`config.mk`:
```
export PLATFORM = asap7
export DESIGN_NAME = bpsk_pulse_scheduler
export DESIGN_NICKNAME = d
export VERILOG_FILES = /design/src/rtl/bpsk_pkg.sv /design/src/rtl/bpsk_seg_counter.sv /design/src/rtl/bpsk_pulse_scheduler.sv
export SDC_FILE = /design/constraint.sdc
export NUM_CORES = 1
export LEC_CHECK = 0
export ABC_AREA = 1
export BUFFER_PORTS_ARGS = -buffer_cell BUFx2_ASAP7_75t_R
export CORE_UTILIZATION = 45
export CORNER = TC
export DETAILED_ROUTE_END_ITERATION = 10
export PLACE_DENSITY = 0.7
export SYNTH_ARGS = -nofsm -noshare
export SYNTH_HDL_FRONTEND = slang
export SYNTH_HIERARCHICAL = 1
export SYNTH_MINIMUM_KEEP_SIZE = 0
export SYNTH_SLANG_ARGS = --single-unit
```
`constraint.sdc`:
```
# times in ps, capacitances in fF
create_clock -name clk -period 760 [get_ports clk]
set_input_delay 152 -clock clk [delete_from_list [all_inputs] [get_ports clk]]
set_output_delay 152 -clock clk [all_outputs]
set_load 0.5 [all_outputs]
```
`src/rtl/bpsk_pkg.sv`:
```
// Shared constants, FSM state codes and configuration record for the BPSK pulse scheduler.
package bpsk_pkg;

  localparam int CODE_W  = 16;
  localparam int LEN_W   = 16;
  localparam int PRI_W   = 24;
  localparam int GUARD_W = 8;

  localparam logic [13:0] DAC_ZERO = 14'h1FFF;

  localparam logic [2:0] ST_IDLE       = 3'd0;
  localparam logic [2:0] ST_GUARD_PRE  = 3'd1;
  localparam logic [2:0] ST_TX         = 3'd2;
  localparam logic [2:0] ST_GUARD_POST = 3'd3;
  localparam logic [2:0] ST_LISTEN     = 3'd4;

  typedef struct packed {
    logic [GUARD_W-1:0] guard;
    logic [LEN_W-1:0]   tx;
    logic [PRI_W-1:0]   pri;
    logic [LEN_W-1:0]   n;
    logic [CODE_W-1:0]  code_a;
  } cfg_t;

  // A PRI must hold both guards, the TX window and at least one listen cycle.
  function automatic logic cfg_valid(input logic [GUARD_W-1:0] g,
                                     input logic [LEN_W-1:0]   tx,
                                     input logic [PRI_W-1:0]   pri,
                                     input logic [LEN_W-1:0]   n);
    logic [PRI_W:0] need;
    need = {9'd0, tx} + {16'd0, g, 1'b0} + 25'd1;
    return (tx != '0) && (n != '0) && ({1'b0, pri} >= need);
  endfunction

endpackage

```
`src/rtl/bpsk_seg_counter.sv`:
```
// Loadable down-counter; tc is high while the count sits at zero (last cycle of a segment).
module bpsk_seg_counter #(
  parameter int W = 24
) (
  input  logic         clk,
  input  logic         rst,
  input  logic         load,
  input  logic [W-1:0] load_val,
  output logic         tc
);

  logic [W-1:0] count;

  always_ff @(posedge clk or posedge rst) begin
    if (rst) begin
      count <= '0;
    end else if (load) begin
      count <= load_val;
    end else if (count != '0) begin
      count <= count - 1'b1;
    end
  end

  assign tc = (count == '0);

endmodule

```
`src/rtl/bpsk_pulse_scheduler.sv`:
```
// Radar burst scheduler: guard / TX / guard / listen per PRI, n_pulses per burst.
// Define BPSK_ALT_CODE_EN to alternate code_a / code_b on even / odd pulses.
module bpsk_pulse_scheduler
  import bpsk_pkg::*;
(
  input  logic               clk,
  input  logic               rst,
  input  logic               start,
  input  logic               abort,
  input  logic [CODE_W-1:0]  code_a,
  input  logic [CODE_W-1:0]  code_b,
  input  logic [GUARD_W-1:0] guard_len,
  input  logic [LEN_W-1:0]   tx_len,
  input  logic [PRI_W-1:0]   pri_len,
  input  logic [LEN_W-1:0]   n_pulses,
  output logic               sinc,
  output logic [CODE_W-1:0]  cod,
  output logic               tr_sw,
  output logic               rx_gate,
  output logic [LEN_W-1:0]   pulse_idx,
  output logic               busy,
  output logic               done,
  output logic               cfg_err,
  output logic [2:0]         dbg_state
);

  logic [2:0]        state_q, state_nxt;
  cfg_t              cfg_q;
  logic              accept, reject;
  logic              seg_load, seg_tc;
  logic [PRI_W-1:0]  seg_val;
  logic [PRI_W-1:0]  listen_len;
  logic [LEN_W-1:0]  pidx_nxt;
  logic [CODE_W-1:0] cod_nxt;
  logic              done_nxt;

`ifdef BPSK_ALT_CODE_EN
  logic [CODE_W-1:0] code_b_q;
`else
  logic unused_code_b;
  assign unused_code_b = ^code_b;
`endif

  assign listen_len = cfg_q.pri - {8'd0, cfg_q.tx} - {15'd0, cfg_q.guard, 1'b0};
  assign dbg_state  = state_q;

  bpsk_seg_counter #(.W(PRI_W)) u_seg (
    .clk      (clk),
    .rst      (rst),
    .load     (seg_load),
    .load_val (seg_val),
    .tc       (seg_tc)
  );

  always_comb begin
    state_nxt = state_q;
    seg_load  = 1'b0;
    seg_val   = '0;
    pidx_nxt  = pulse_idx;
    cod_nxt   = cod;
    done_nxt  = 1'b0;
    accept    = 1'b0;
    reject    = 1'b0;
    case (state_q)
      ST_IDLE: begin
        // abort outranks a coincident start; start uses live inputs since they latch now
        if (start && !abort) begin
          if (cfg_valid(guard_len, tx_len, pri_len, n_pulses)) begin
            accept   = 1'b1;
            pidx_nxt = '0;
            cod_nxt  = code_a;
            seg_load = 1'b1;
            if (guard_len != '0) begin
              state_nxt = ST_GUARD_PRE;
              seg_val   = {16'd0, guard_len} - 24'd1;
            end else begin
              state_nxt = ST_TX;
              seg_val   = {8'd0, tx_len} - 24'd1;
            end
          end else begin
            reject   = 1'b1;
            done_nxt = 1'b1;
          end
        end
      end
      ST_GUARD_PRE: begin
        if (seg_tc) begin
          state_nxt = ST_TX;
          seg_load  = 1'b1;
          seg_val   = {8'd0, cfg_q.tx} - 24'd1;
        end
      end
      ST_TX: begin
        if (seg_tc) begin
          seg_load = 1'b1;
          if (cfg_q.guard != '0) begin
            state_nxt = ST_GUARD_POST;
            seg_val   = {16'd0, cfg_q.guard} - 24'd1;
          end else begin
            state_nxt = ST_LISTEN;
            seg_val   = listen_len - 24'd1;
          end
        end
      end
      ST_GUARD_POST: begin
        if (seg_tc) begin
          state_nxt = ST_LISTEN;
          seg_load  = 1'b1;
          seg_val   = listen_len - 24'd1;
        end
      end
      ST_LISTEN: begin
        if (seg_tc) begin
          if (pulse_idx == cfg_q.n - 1'b1) begin
            state_nxt = ST_IDLE;
            done_nxt  = 1'b1;
          end else begin
            pidx_nxt = pulse_idx + 1'b1;
`ifdef BPSK_ALT_CODE_EN
            cod_nxt  = pidx_nxt[0] ? code_b_q : cfg_q.code_a;
`else
            cod_nxt  = cfg_q.code_a;
`endif
            seg_load = 1'b1;
            if (cfg_q.guard != '0) begin
              state_nxt = ST_GUARD_PRE;
              seg_val   = {16'd0, cfg_q.guard} - 24'd1;
            end else begin
              state_nxt = ST_TX;
              seg_val   = {8'd0, cfg_q.tx} - 24'd1;
            end
          end
        end
      end
      default: state_nxt = ST_IDLE;
    endcase
    if (state_q != ST_IDLE && abort) begin
      state_nxt = ST_IDLE;
      done_nxt  = 1'b1;
      seg_load  = 1'b0;
      pidx_nxt  = pulse_idx;
      cod_nxt   = cod;
    end
  end

  // Outputs are flops driven from the next state, so they line up with state_q.
  always_ff @(posedge clk or posedge rst) begin
    if (rst) begin
      state_q   <= ST_IDLE;
      cfg_q     <= '0;
      sinc      <= 1'b0;
      tr_sw     <= 1'b0;
      rx_gate   <= 1'b0;
      busy      <= 1'b0;
      done      <= 1'b0;
      cfg_err   <= 1'b0;
      cod       <= '0;
      pulse_idx <= '0;
    end else begin
      state_q <= state_nxt;
      if (accept) begin
        cfg_q <= '{guard: guard_len, tx: tx_len, pri: pri_len, n: n_pulses, code_a: code_a};
      end
      sinc      <= (state_nxt == ST_TX);
      tr_sw     <= (state_nxt == ST_GUARD_PRE) || (state_nxt == ST_TX) ||
                   (state_nxt == ST_GUARD_POST);
      rx_gate   <= (state_nxt == ST_LISTEN);
      busy      <= (state_nxt != ST_IDLE);
      done      <= done_nxt;
      cod       <= cod_nxt;
      pulse_idx <= pidx_nxt;
      if (reject) begin
        cfg_err <= 1'b1;
      end else if (accept) begin
        cfg_err <= 1'b0;
      end
    end
  end

`ifdef BPSK_ALT_CODE_EN
  always_ff @(posedge clk or posedge rst) begin
    if (rst) begin
      code_b_q <= '0;
    end else if (accept) begin
      code_b_q <= code_b;
    end
  end
`endif

endmodule
```
==> results of run 1 <==
-- cell type report --
| type | count | share of cell area, % |
|---|---|---|
| multi-input cells | 1042 | 55.85 |
| flip-flops and latches | 144 | 26.92 |
| repair buffers | 139 | 5.278 |
| inverters | 183 | 4.005 |
| tie cells | 144 | 3.106 |
| well taps | 148 | 2.128 |
| clock buffers | 19 | 1.783 |
| clock inverters | 13 | 0.9276 |
-- cells by family after synthesis --
kind of cell	after synthesis	share of synthesized area, %
AND/OR/NAND/NOR	512	26.93
AO/OA/AOI/OAI	410	24.52
buffers and inverters	249	7.820
flip-flops	144	29.97
XOR/XNOR	107	9.421
adder cells (fa/ha/maj)	13	1.297
other	2	0.04802
-- path summary, 6_finish.rpt --
check                                  start              end  slack [ps]  cells past startpoint
worst max-delay path            guard_len[4]  u_seg/count[11]         115                     19
worst min-delay path                  cod[3]           cod[3]          65                      3
worst max register to register     cfg_q[16]  u_seg/count[13]         118                     18
worst min register to register        cod[3]           cod[3]          65                      3
max in group asynchronous                rst           cod[2]         532                      3
min in group asynchronous                rst     dbg_state[0]          85                      2
-- worst register-to-register path, stage by stage, from the launching register on --
cell	delay (ps)
DFFASRHQNx1	85
NAND3x1	46
NOR3x1	35
NAND3x1	32
NOR2x1	32
NAND3x1	33
NOR3x1	22
NAND2x1	30
NAND2x1	17
XOR2x2	37
NOR3x1	18
AOI21x1	46
AOI21x1	39
INVx1	58
AOI22x1	21
OAI21x1	13
NOR2x1	17
AO21x1	30
NOR2x2	11
-- per-layer routing --
metal  vias to the layer above  wire length, µm
M7                           -                0
M6                           0                0
M5                           0              124
M4                         112              251
M3                         550             1744
M2                        7030             1442
M1                        4939                -
-- registers in the layout, indices dropped and copies added, names as in the netlist --
register     flops
busy             1
cfg_err          1
cfg_q           80
cod             16
dbg_state        2
done             1
pulse_idx       16
rx_gate          1
sinc             1
tr_sw            1
u_seg/count     24
-- layout by cell type (no fill, tap or decap), types with 17 or more instances in the layout --
cell type / netlist / routed
BUFx10: 0 / 17
NAND2x1: 157 / 157
OA21x2: 25 / 25
BUFx2: 34 / 125
XNOR2x2: 23 / 23
DFFASRHQNx1: 144 / 144
AND3x1: 23 / 23
AND2x2: 44 / 44
NOR2x1: 195 / 195
AOI21x1: 68 / 68
OR3x1: 19 / 19
INVx1: 178 / 177
AO21x2: 40 / 40
TIEHIx1: 2 / 144
OAI21x1: 135 / 135
XOR2x2: 84 / 84
AO21x1: 107 / 107
-- metrics by stage --
| step | util, % | worst slack (ps) | power (mW) | cell area, µm² | hold slack (ps) |
|---|---|---|---|---|---|
| 6_report | 50.52 | 114.8 | 1.627 | 202.8 | 65.12 |
| 5_1_grt | 50.52 | 85.59 | 1.697 | 202.8 | 68.14 |
| 4_1_cts | 50.52 | 118.0 | 1.633 | 202.8 | 65.52 |
| 3_5_place_dp | 49.15 | 33.85 | 1.422 | 197.3 | 65.72 |
| 3_3_place_gp | 49.15 | 36.03 | 1.411 | 197.3 | 64.96 |
| 2_1_floorplan | - | 48.84 | 1.330 | 188.4 | 64.45 |
-- power groups by stage --
stage | registers (mW) | clock network, mW | logic, mW
6_report | 0.432 | 0.210 | 0.986
5_1_grt | 0.439 | 0.222 | 1.04
3_3_place_gp | 0.435 | 0 | 0.976
4_1_cts | 0.431 | 0.213 | 0.989
3_5_place_dp | 0.436 | 0 | 0.986
2_1_floorplan | 0.422 | 0 | 0.907
==> metrics.txt, run 1 <==
outcome complete, no violations; Die Footprint 489.3 µm²; ranking of synthesized cells by area DFFASRHQNx1, NOR2x1, OAI21x1, NAND2x1, XOR2x2; final period utilization 84.90%; RSZ-0062 raised after global routing no; Worst slew margin 29.58%; HP Class reg -> reg; CTS tree done; Seq pwr share 26.5%; crit end category flip-flop; H-tree levels 4; post-CTS sizing 0; Max-Cap Viols 0; ant diodes 0; Initial Utilization 45.39%; final WL 3563 µm; IO Pins 141; Port Buffer Count 124; Fin. Hold Viols 0; CTS buffer count 17; Post-synth top cells NOR2x1, INVx1, NAND2x1; GR Util M4 1.729%; Area Overhead vs Synth 11.31%; Crit path required time 836 ps; Layout fillers 2101; sw frac 43.27%; dominant synthesized flop cell DFFASRHQNx1; post-route ant nets 0; largest net degree at the start of global routing 91; row cnt 74; drt drc 0; post-DR wirelength/cell 1.945 µm; critical path fanouts, max 15; slowest stage cell, crit path XNOR2x2; dpl cells 1800; Max Clk Rate 1.550 GHz; Critical Setup Path Class in -> reg; Crit path buffers/inverters 4; number of global-route vias before repair 11875; share of layout cells above drive strength 1 25.89%; Max Slew Vio Count 0; chip height 22.12 µm; YS warnings 33; worst path cell trace BUFx2, XNOR2x2, NOR2x1, AOI21x1, AOI21x1, OAI21x1, NOR3x1, INVx1, NOR2x1, NOR3x1, NAND3x1, OAI21x1, OAI21x1, NOR2x2, OA21x2, INVx2, AND4x2, BUFx3, NOR2x1; Multi-input gate area 113.2 µm²; Yosys cell types 41; Comb power frac 60.6%; Largest stage delay, worst path 45 ps; Post-CTS Setup Repair Bufs 0; clock sink count 144; Syn Area/Cell 0.1268 µm²; M3 Use GR 18.11%; top-area cell type share of the netlist area 29.97%; Worst-path clk slew 16 ps; NetSw 0.7041 mW; initial DRC count 228; vias per cell 6.895; Synth async-reset ratio 100.0%; register area 54.59 µm²; Die Wd 22.12 µm; internal power 0.9231 mW; area leader, netlist DFFASRHQNx1; pwr/cell area 8026 nW/µm²; setup tns final 0 ps; GRT Overall Usage 9.140%; register area share after synthesis 29.97%; Top delay family on crit path simple AND/OR/NAND/NOR gates; nets 1780; core box area 401.4 µm²; CTS root buf BUFx4; total gr overflow 0; Slew @ Worst Pin 225.4 ps; Max Root-Sink Buffers 2; total number of vias 12631; Worst Path Arrival 721 ps; # setup viols final 0; busiest grt layer M2; post-synthesis sequential element count 144; M2 Use GR 21.98%; Skew-Pair Late Insertion Delay 90 ps; Detailed Place HPWL 2772 µm; Placer Congestion 0.5678; Clk pwr share 12.9%; maximum clock skew at final layout 8.101 ps; P_leak 141.4 nW; most common cell in the netlist NOR2x1; Final min period 645.2 ps; nature of the critical path startpoint input port; Hold Buf Count CTS 0; First-pass DRT Iterations 4; post-synthesis cell area 182.2 µm²; global-route wire length before repair 5764 µm; Post-Synthesis Cells 1437; Peak VDD IR 0.002163 V; post-route insts no fill 1832
Note: power is estimated with default switching activity, not from simulation.
==> run 2: changes to the inputs <==
--- a/config.mk
+++ b/config.mk
@@ -10,7 +10,7 @@
 export CORE_UTILIZATION = 45
 export CORNER = TC
 export DETAILED_ROUTE_END_ITERATION = 10
-export PLACE_DENSITY = 0.7
+export PLACE_DENSITY = 0.73
 export SYNTH_ARGS = -nofsm -noshare
 export SYNTH_HDL_FRONTEND = slang
 export SYNTH_HIERARCHICAL = 1
==> constraint.sdc (replaced) <==
# times in ps, capacitances in fF
create_clock -name clk -period 530 [get_ports clk]
set_input_delay 106 -clock clk [delete_from_list [all_inputs] [get_ports clk]]
set_output_delay 106 -clock clk [all_outputs]
set_load 0.5 [all_outputs]
==> run 2 against run 1 <==
Compared with the run above:
- the run now ends with negative setup slack unresolved
- clock-buffer cell count rose by 3
- die area did not move
- total power rose by 56%
- global-route usage rose by 0.26 points
- via count rose by 4.8%
- sequential power rose by 39%
- clock power rose by 38%
==> metrics.txt, run 2 (synthesized netlist as in run 1, its figures left out) <==
Area Overhead vs Synth 19.83%; CTS buffer count 17; clock sink count 144; Tot Pwr 2.542 mW; # setup viols final 13; Hold Startpoint pri_len[5]; initial DRC count 269; Cell Area, Placed 211.1 µm²; reg2reg end u_seg/count[22]; Max Clk Rate 1.838 GHz; Detailed Place HPWL 3005 µm; Worst Hold Depth 2; row cnt 74; chip height 22.12 µm; sw frac 40.93%; post-route ant nets 0; post-DR wirelength/cell 1.850 µm; Clk pwr share 11.4%; final WL 3681 µm; Port Buffer Count 124; largest register by flop count cfg_q; Critical Setup Path Class reg -> reg; ant diodes 0; RSZ-0062 raised after global routing yes; P_leak 167.5 nW; final period utilization 102.6%; Worst slew margin 34.72%; Worst-path clk slew 15 ps; global-route wire length before repair 5971 µm; nets 1940; most common cell after layout, fill and taps aside NOR2x1; Max Slew Vio Count 0; pwr/cell area 11650 nW/µm²; maximum clock skew at final layout 7.445 ps; Crit path required time 595 ps; Die Footprint 489.3 µm²; Layout fillers 2065; biggest regs cfg_q x80, u_seg/count x24; outcome finished with violations; NetSw 1.041 mW; nature of the critical path startpoint flip-flop; internal power 1.502 mW; Final min period 543.9 ps; Worst Path Arrival 609 ps; Placer Congestion 0.5724; Seq pwr share 23.7%; total number of vias 13231; Initial Utilization 45.39%; drt drc 0; critical path fanouts, max 3; IO Pins 141; Die Wd 22.12 µm; Slew @ Worst Pin 208.9 ps; GRT Overall Usage 9.404%; max reg flops 80; setup ws final -13.93 ps; Skew-Pair Late Insertion Delay 89 ps; H-tree levels 4; worst hold margin 40.23 ps; number of global-route vias before repair 12592; Fin. Hold Viols 0; Min-Delay Endpoint cfg_q[37]; CTS root buf BUFx4; total gr overflow 0; HP Class in -> reg; Max-Cap Viols 0; Comb power frac 65.0%; failing checks negative setup slack; core box area 401.4 µm²; vias per cell 6.649; Crit Reg-Reg Startpoint cfg_q[33]; Post-Layout Inst Area 218.3 µm²; cell depth of the worst flop-to-flop path 22; Hold Buf Count CTS 0; Max Root-Sink Buffers 2; First-pass DRT Iterations 4; share of layout cells above drive strength 1 33.12%; Peak VDD IR 0.004437 V; Worst R2R Setup Slack -14 ps; largest net degree at the start of global routing 58; crit end category flip-flop; Final Core Density 54.39%; pre-CTS setup slack -64.15 ps; commonest non-fill, non-tap cells in the layout NOR2x1, INVx1, NAND2x1; CTS tree done
run 2: cell count changes in the layout (fill, tap and decap cells not counted), moves of 3 or more:
cell	previous run	this run
BUFx6f	4	29
NAND2x2	7	15
CKINVDCx5p33	3	0
INVx1	177	174
INVx4	3	0
BUFx3	10	143
NAND2x1	157	149
run 2: repair_timing:
| action | in CTS | in global routing |
|---|---|---|
| setup buffers | 8 | 11 |
| cloned | 0 | 1 |
| endpoints found under the setup margin | 6 | 24 |
| resized for setup | 1 | 21 |
| pin swaps | 15 | 29 |
run 2: layout make-up:
type                            count  area [µm²]  area share [%]
Multi-Input combinational cell   1042       114.0           52.22
Sequential cell                   144       54.59           25.01
Timing Repair Buffer              299       26.21           12.01
Inverter                          183       8.209           3.760
Tie cell                          144       6.299           2.885
Tap cell                          148       4.316           1.977
Clock buffer                       22       3.995           1.830
Clock inverter                      8      0.6853          0.3139
run 2: layer usage:
layer  wire length [µm]  vias to the layer above  track usage, %
M2                 1380                     7279           21.78
M3                 1889                      580           19.72
M5                  119                        0           2.505
M7                    0                        -               0
M1                    -                     5254               -
M4                  292                      118           1.801
M6                    0                        0               0
run 2: worst max-delay path by stage:
stage                 startpoint  slack [ps]               to
detailed placement  guard_len[2]         -64   u_seg/count[9]
floorplan              tx_len[3]        -112   u_seg/count[5]
CTS                    cfg_q[33]         -30  u_seg/count[22]
global route           cfg_q[34]         -36  u_seg/count[23]
finish                 cfg_q[33]         -14  u_seg/count[22]
global placement    guard_len[2]         -61   u_seg/count[9]
run 2: power groups by stage:
stage                     Combinational [mW]  Sequential [mW]  Clock [mW]
final                                   1.65            0.602       0.289
after global routing                    1.73            0.612       0.304
after CTS                               1.63            0.601       0.293
after detailed placement                1.57            0.607           0
after global placement                  1.55            0.604           0
after floorplan                         1.31            0.606           0
run 2: metrics by stage:
step	TNS [ps]	std cells
after detailed placement	-5964	1942
after floorplan	-3329	1579
after global routing	-531.1	1990
after global placement	-5585	1942
final	-87.57	1990
after CTS	-136.9	1980
run 2: critical path, cell delays in order, from the launching register on:
cell and delay (ps):
DFFASRHQNx1 65, INVx2 16, FAx1 42, BUFx3 27, NAND2x2 11, FAx1 22
MAJx2 35, OAI21x1 16, AO21x1 24, INVx1 10, MAJx2 29, OAI21x1 19
AOI21x1 17, OAI21x1 19, NOR2x1 17, NAND2x1 20, NOR2x1 20, AND2x2 26
AO21x1 22, AO21x1 23, NAND2x1 15, NAND2x1 13, AOI21x1 12
==> run 3: changes to the inputs <==
--- a/config.mk
+++ b/config.mk
@@ -7,10 +7,10 @@
 export LEC_CHECK = 0
 export ABC_AREA = 1
 export BUFFER_PORTS_ARGS = -buffer_cell BUFx2_ASAP7_75t_R
-export CORE_UTILIZATION = 45
+export CORE_UTILIZATION = 55
 export CORNER = TC
 export DETAILED_ROUTE_END_ITERATION = 10
-export PLACE_DENSITY = 0.73
+export PLACE_DENSITY = 0.8
 export SYNTH_ARGS = -nofsm -noshare
 export SYNTH_HDL_FRONTEND = slang
 export SYNTH_HIERARCHICAL = 1
==> run 3 against run 2 <==
Compared with the run above:
- the flow still finishes with violations (negative setup slack)
- total power increased by 1.4%
- wire length decreased by 3.1%
- setup slack got worse by 4.7 ps
- non-clock buffer count decreased by 6
- fmax decreased by 0.86%
- sequential cell count unchanged
- critical path depth unchanged
- via count increased by 0.11%
- combinational power about the same
- sequential share of layout area about the same
==> metrics.txt, run 3 (synthesized netlist as in run 1, its figures left out) <==
outcome finished with violations; failing checks negative setup slack; post-route ant nets 0; Max Root-Sink Buffers 2; register area 54.59 µm²; CTS tree done; Max Slew Vio Count 0; P_leak 167.3 nW; Max-Cap Viols 0; Peak VDD IR 0.005509 V; Slew @ Worst Pin 215.7 ps; Multi-input gate area 113.8 µm²; most common cell after layout, fill and taps aside NOR2x1; Largest stage delay, worst path 67 ps; Worst slew margin 32.58%; commonest non-fill, non-tap cells in the layout NOR2x1, INVx1, NAND2x1; core box area 328.2 µm²; sw frac 41.50%; Area Overhead vs Synth 19.84%; Skew-Pair Late Insertion Delay 89 ps; Worst Path Arrival 613 ps; setup tns final -65.56 ps; Port Buffer Count 124; internal power 1.509 mW; CTS buffer count 17; nets 1934; NetSw 1.070 mW; drt drc 0; Die Wd 20.20 µm; initial DRC count 269; max reg flops 80; number of global-route vias before repair 12594; Final min period 548.7 ps; Seq pwr share 23.4%; pwr/cell area 11810 nW/µm²; H-tree levels 4; Clk pwr share 12.2%; final WL 3566 µm; chip height 20.20 µm; Crit path required time 594 ps; # setup viols final 5; share of layout cells above drive strength 1 32.81%; CTS root buf BUFx4; Comb power frac 64.3%; Detailed Place HPWL 2831 µm; Initial Utilization 55.50%; Hold Buf Count CTS 0; worst path cell trace INVx2, FAx1, BUFx3, NAND2x2, FAx1, MAJx2, OAI21x1, AO21x1, INVx1, MAJx2, OAI21x1, AOI21x1, OAI21x1, NOR2x1, NAND2x1, NOR2x1, AND2x2, AO21x1, AO21x1, NAND2x1, NAND2x1, AOI21x1; largest net degree at the start of global routing 65; Worst-path clk slew 17 ps; WL M4 330 µm; Die Footprint 408.0 µm²; Critical Setup Path Class reg -> reg; Fin. Hold Viols 0; Cell Area, Placed 209.8 µm²; WL M3 1846 µm; largest register by flop count cfg_q; global-route wire length before repair 5854 µm; post-DR wirelength/cell 1.808 µm; final period utilization 103.5%; maximum clock skew at final layout 8.890 ps; slowest stage cell, crit path DFFASRHQNx1; Layout fillers 1657; Max Clk Rate 1.823 GHz; Final Core Density 66.51%; GRT Overall Usage 10.82%; row cnt 67; Post-Layout Inst Area 218.3 µm²; RSZ-0062 raised after global routing yes; clock sink count 144; M2 wire length 1294 µm; ant diodes 0; biggest regs cfg_q x80, u_seg/count x24; Placer Congestion 0.6001; crit end category flip-flop; First-pass DRT Iterations 4; setup ws final -18.67 ps; Tot Pwr 2.579 mW; nature of the critical path startpoint flip-flop; vias per cell 6.717; critical path fanouts, max 3; total gr overflow 0; HP Class in -> reg; total number of vias 13245; IO Pins 141
run 3: cell count changes in the layout (fill, tap and decap cells not counted), sizes merged:
cell     change
BUF          -9
CKINVDC      +3
INV          +2
run 3: worst max-delay path, delay by kind of cell (launching register included):
family                     cells  cell delay (ps)
AOI/OAI and AO/OA              8              150
adders and majority gates      4              125
DFF                            1               67
buffers and inverters          3               51
and+or+nand+nor                7              127
run 3: timing repair:
| item | in CTS | in global routing |
|---|---|---|
| endpoints found under the hold margin | 0 | 0 |
| resized for setup | 4 | 10 |
| setup buffers | 8 | 14 |
| setup endpoints to repair | 9 | 24 |
| pin swaps | 12 | 32 |
| gates cloned | 0 | 1 |
run 3: path summary, 6_finish.rpt:
path / start / endpoint / slack (ps) / cells after the start
max reg2reg: cfg_q[33] / u_seg/count[22] / -19 / 22
min: pri_len[3] / cfg_q[35] / 39 / 2
min in group asynchronous: rst / busy / 61 / 2
max: cfg_q[33] / u_seg/count[22] / -19 / 22
max in group asynchronous: rst / cfg_q[30] / 328 / 3
min reg2reg: cod[10] / cod[10] / 65 / 3
run 3: layout make-up:
class,count,area share (%)
clock buffer,19,1.730
clock inverter,13,0.9484
timing repair buffer,293,11.77
tap,134,1.790
sequential,144,25.01
tie,144,2.885
inverter,183,3.760
multi-input combinational,1042,52.11
run 3: metrics by stage:
stage / setup slack [ps] / cells / hold slack [ps]
after floorplan: -111.7 / 1579 / 64.45
after global placement: -55.41 / 1919 / 65.21
after detailed placement: -60.01 / 1919 / 65.87
after CTS: -19.78 / 1958 / 38.09
after global routing: -40.01 / 1972 / 35.65
final: -18.67 / 1972 / 39.14
run 3: layer usage:
metal	up-vias	share of wire [%]	track usage, %
M2	7175	36	25.26
M5	2	2.6	2.414
M1	5245	-	-
M4	106	9.3	2.007
M3	717	52	22.88
M6	0	0.028	0
M7	-	0	0
run 3: power by group through the flow:
| stage | clock (mW) | combinational [mW] | sequential (mW) |
|---|---|---|---|
| 2_1_floorplan | 0 | 1.31 | 0.606 |
| 3_3_place_gp | 0 | 1.55 | 0.606 |
| 3_5_place_dp | 0 | 1.57 | 0.608 |
| 4_1_cts | 0.317 | 1.62 | 0.602 |
| 5_1_grt | 0.328 | 1.73 | 0.614 |
| 6_report | 0.315 | 1.66 | 0.605 |
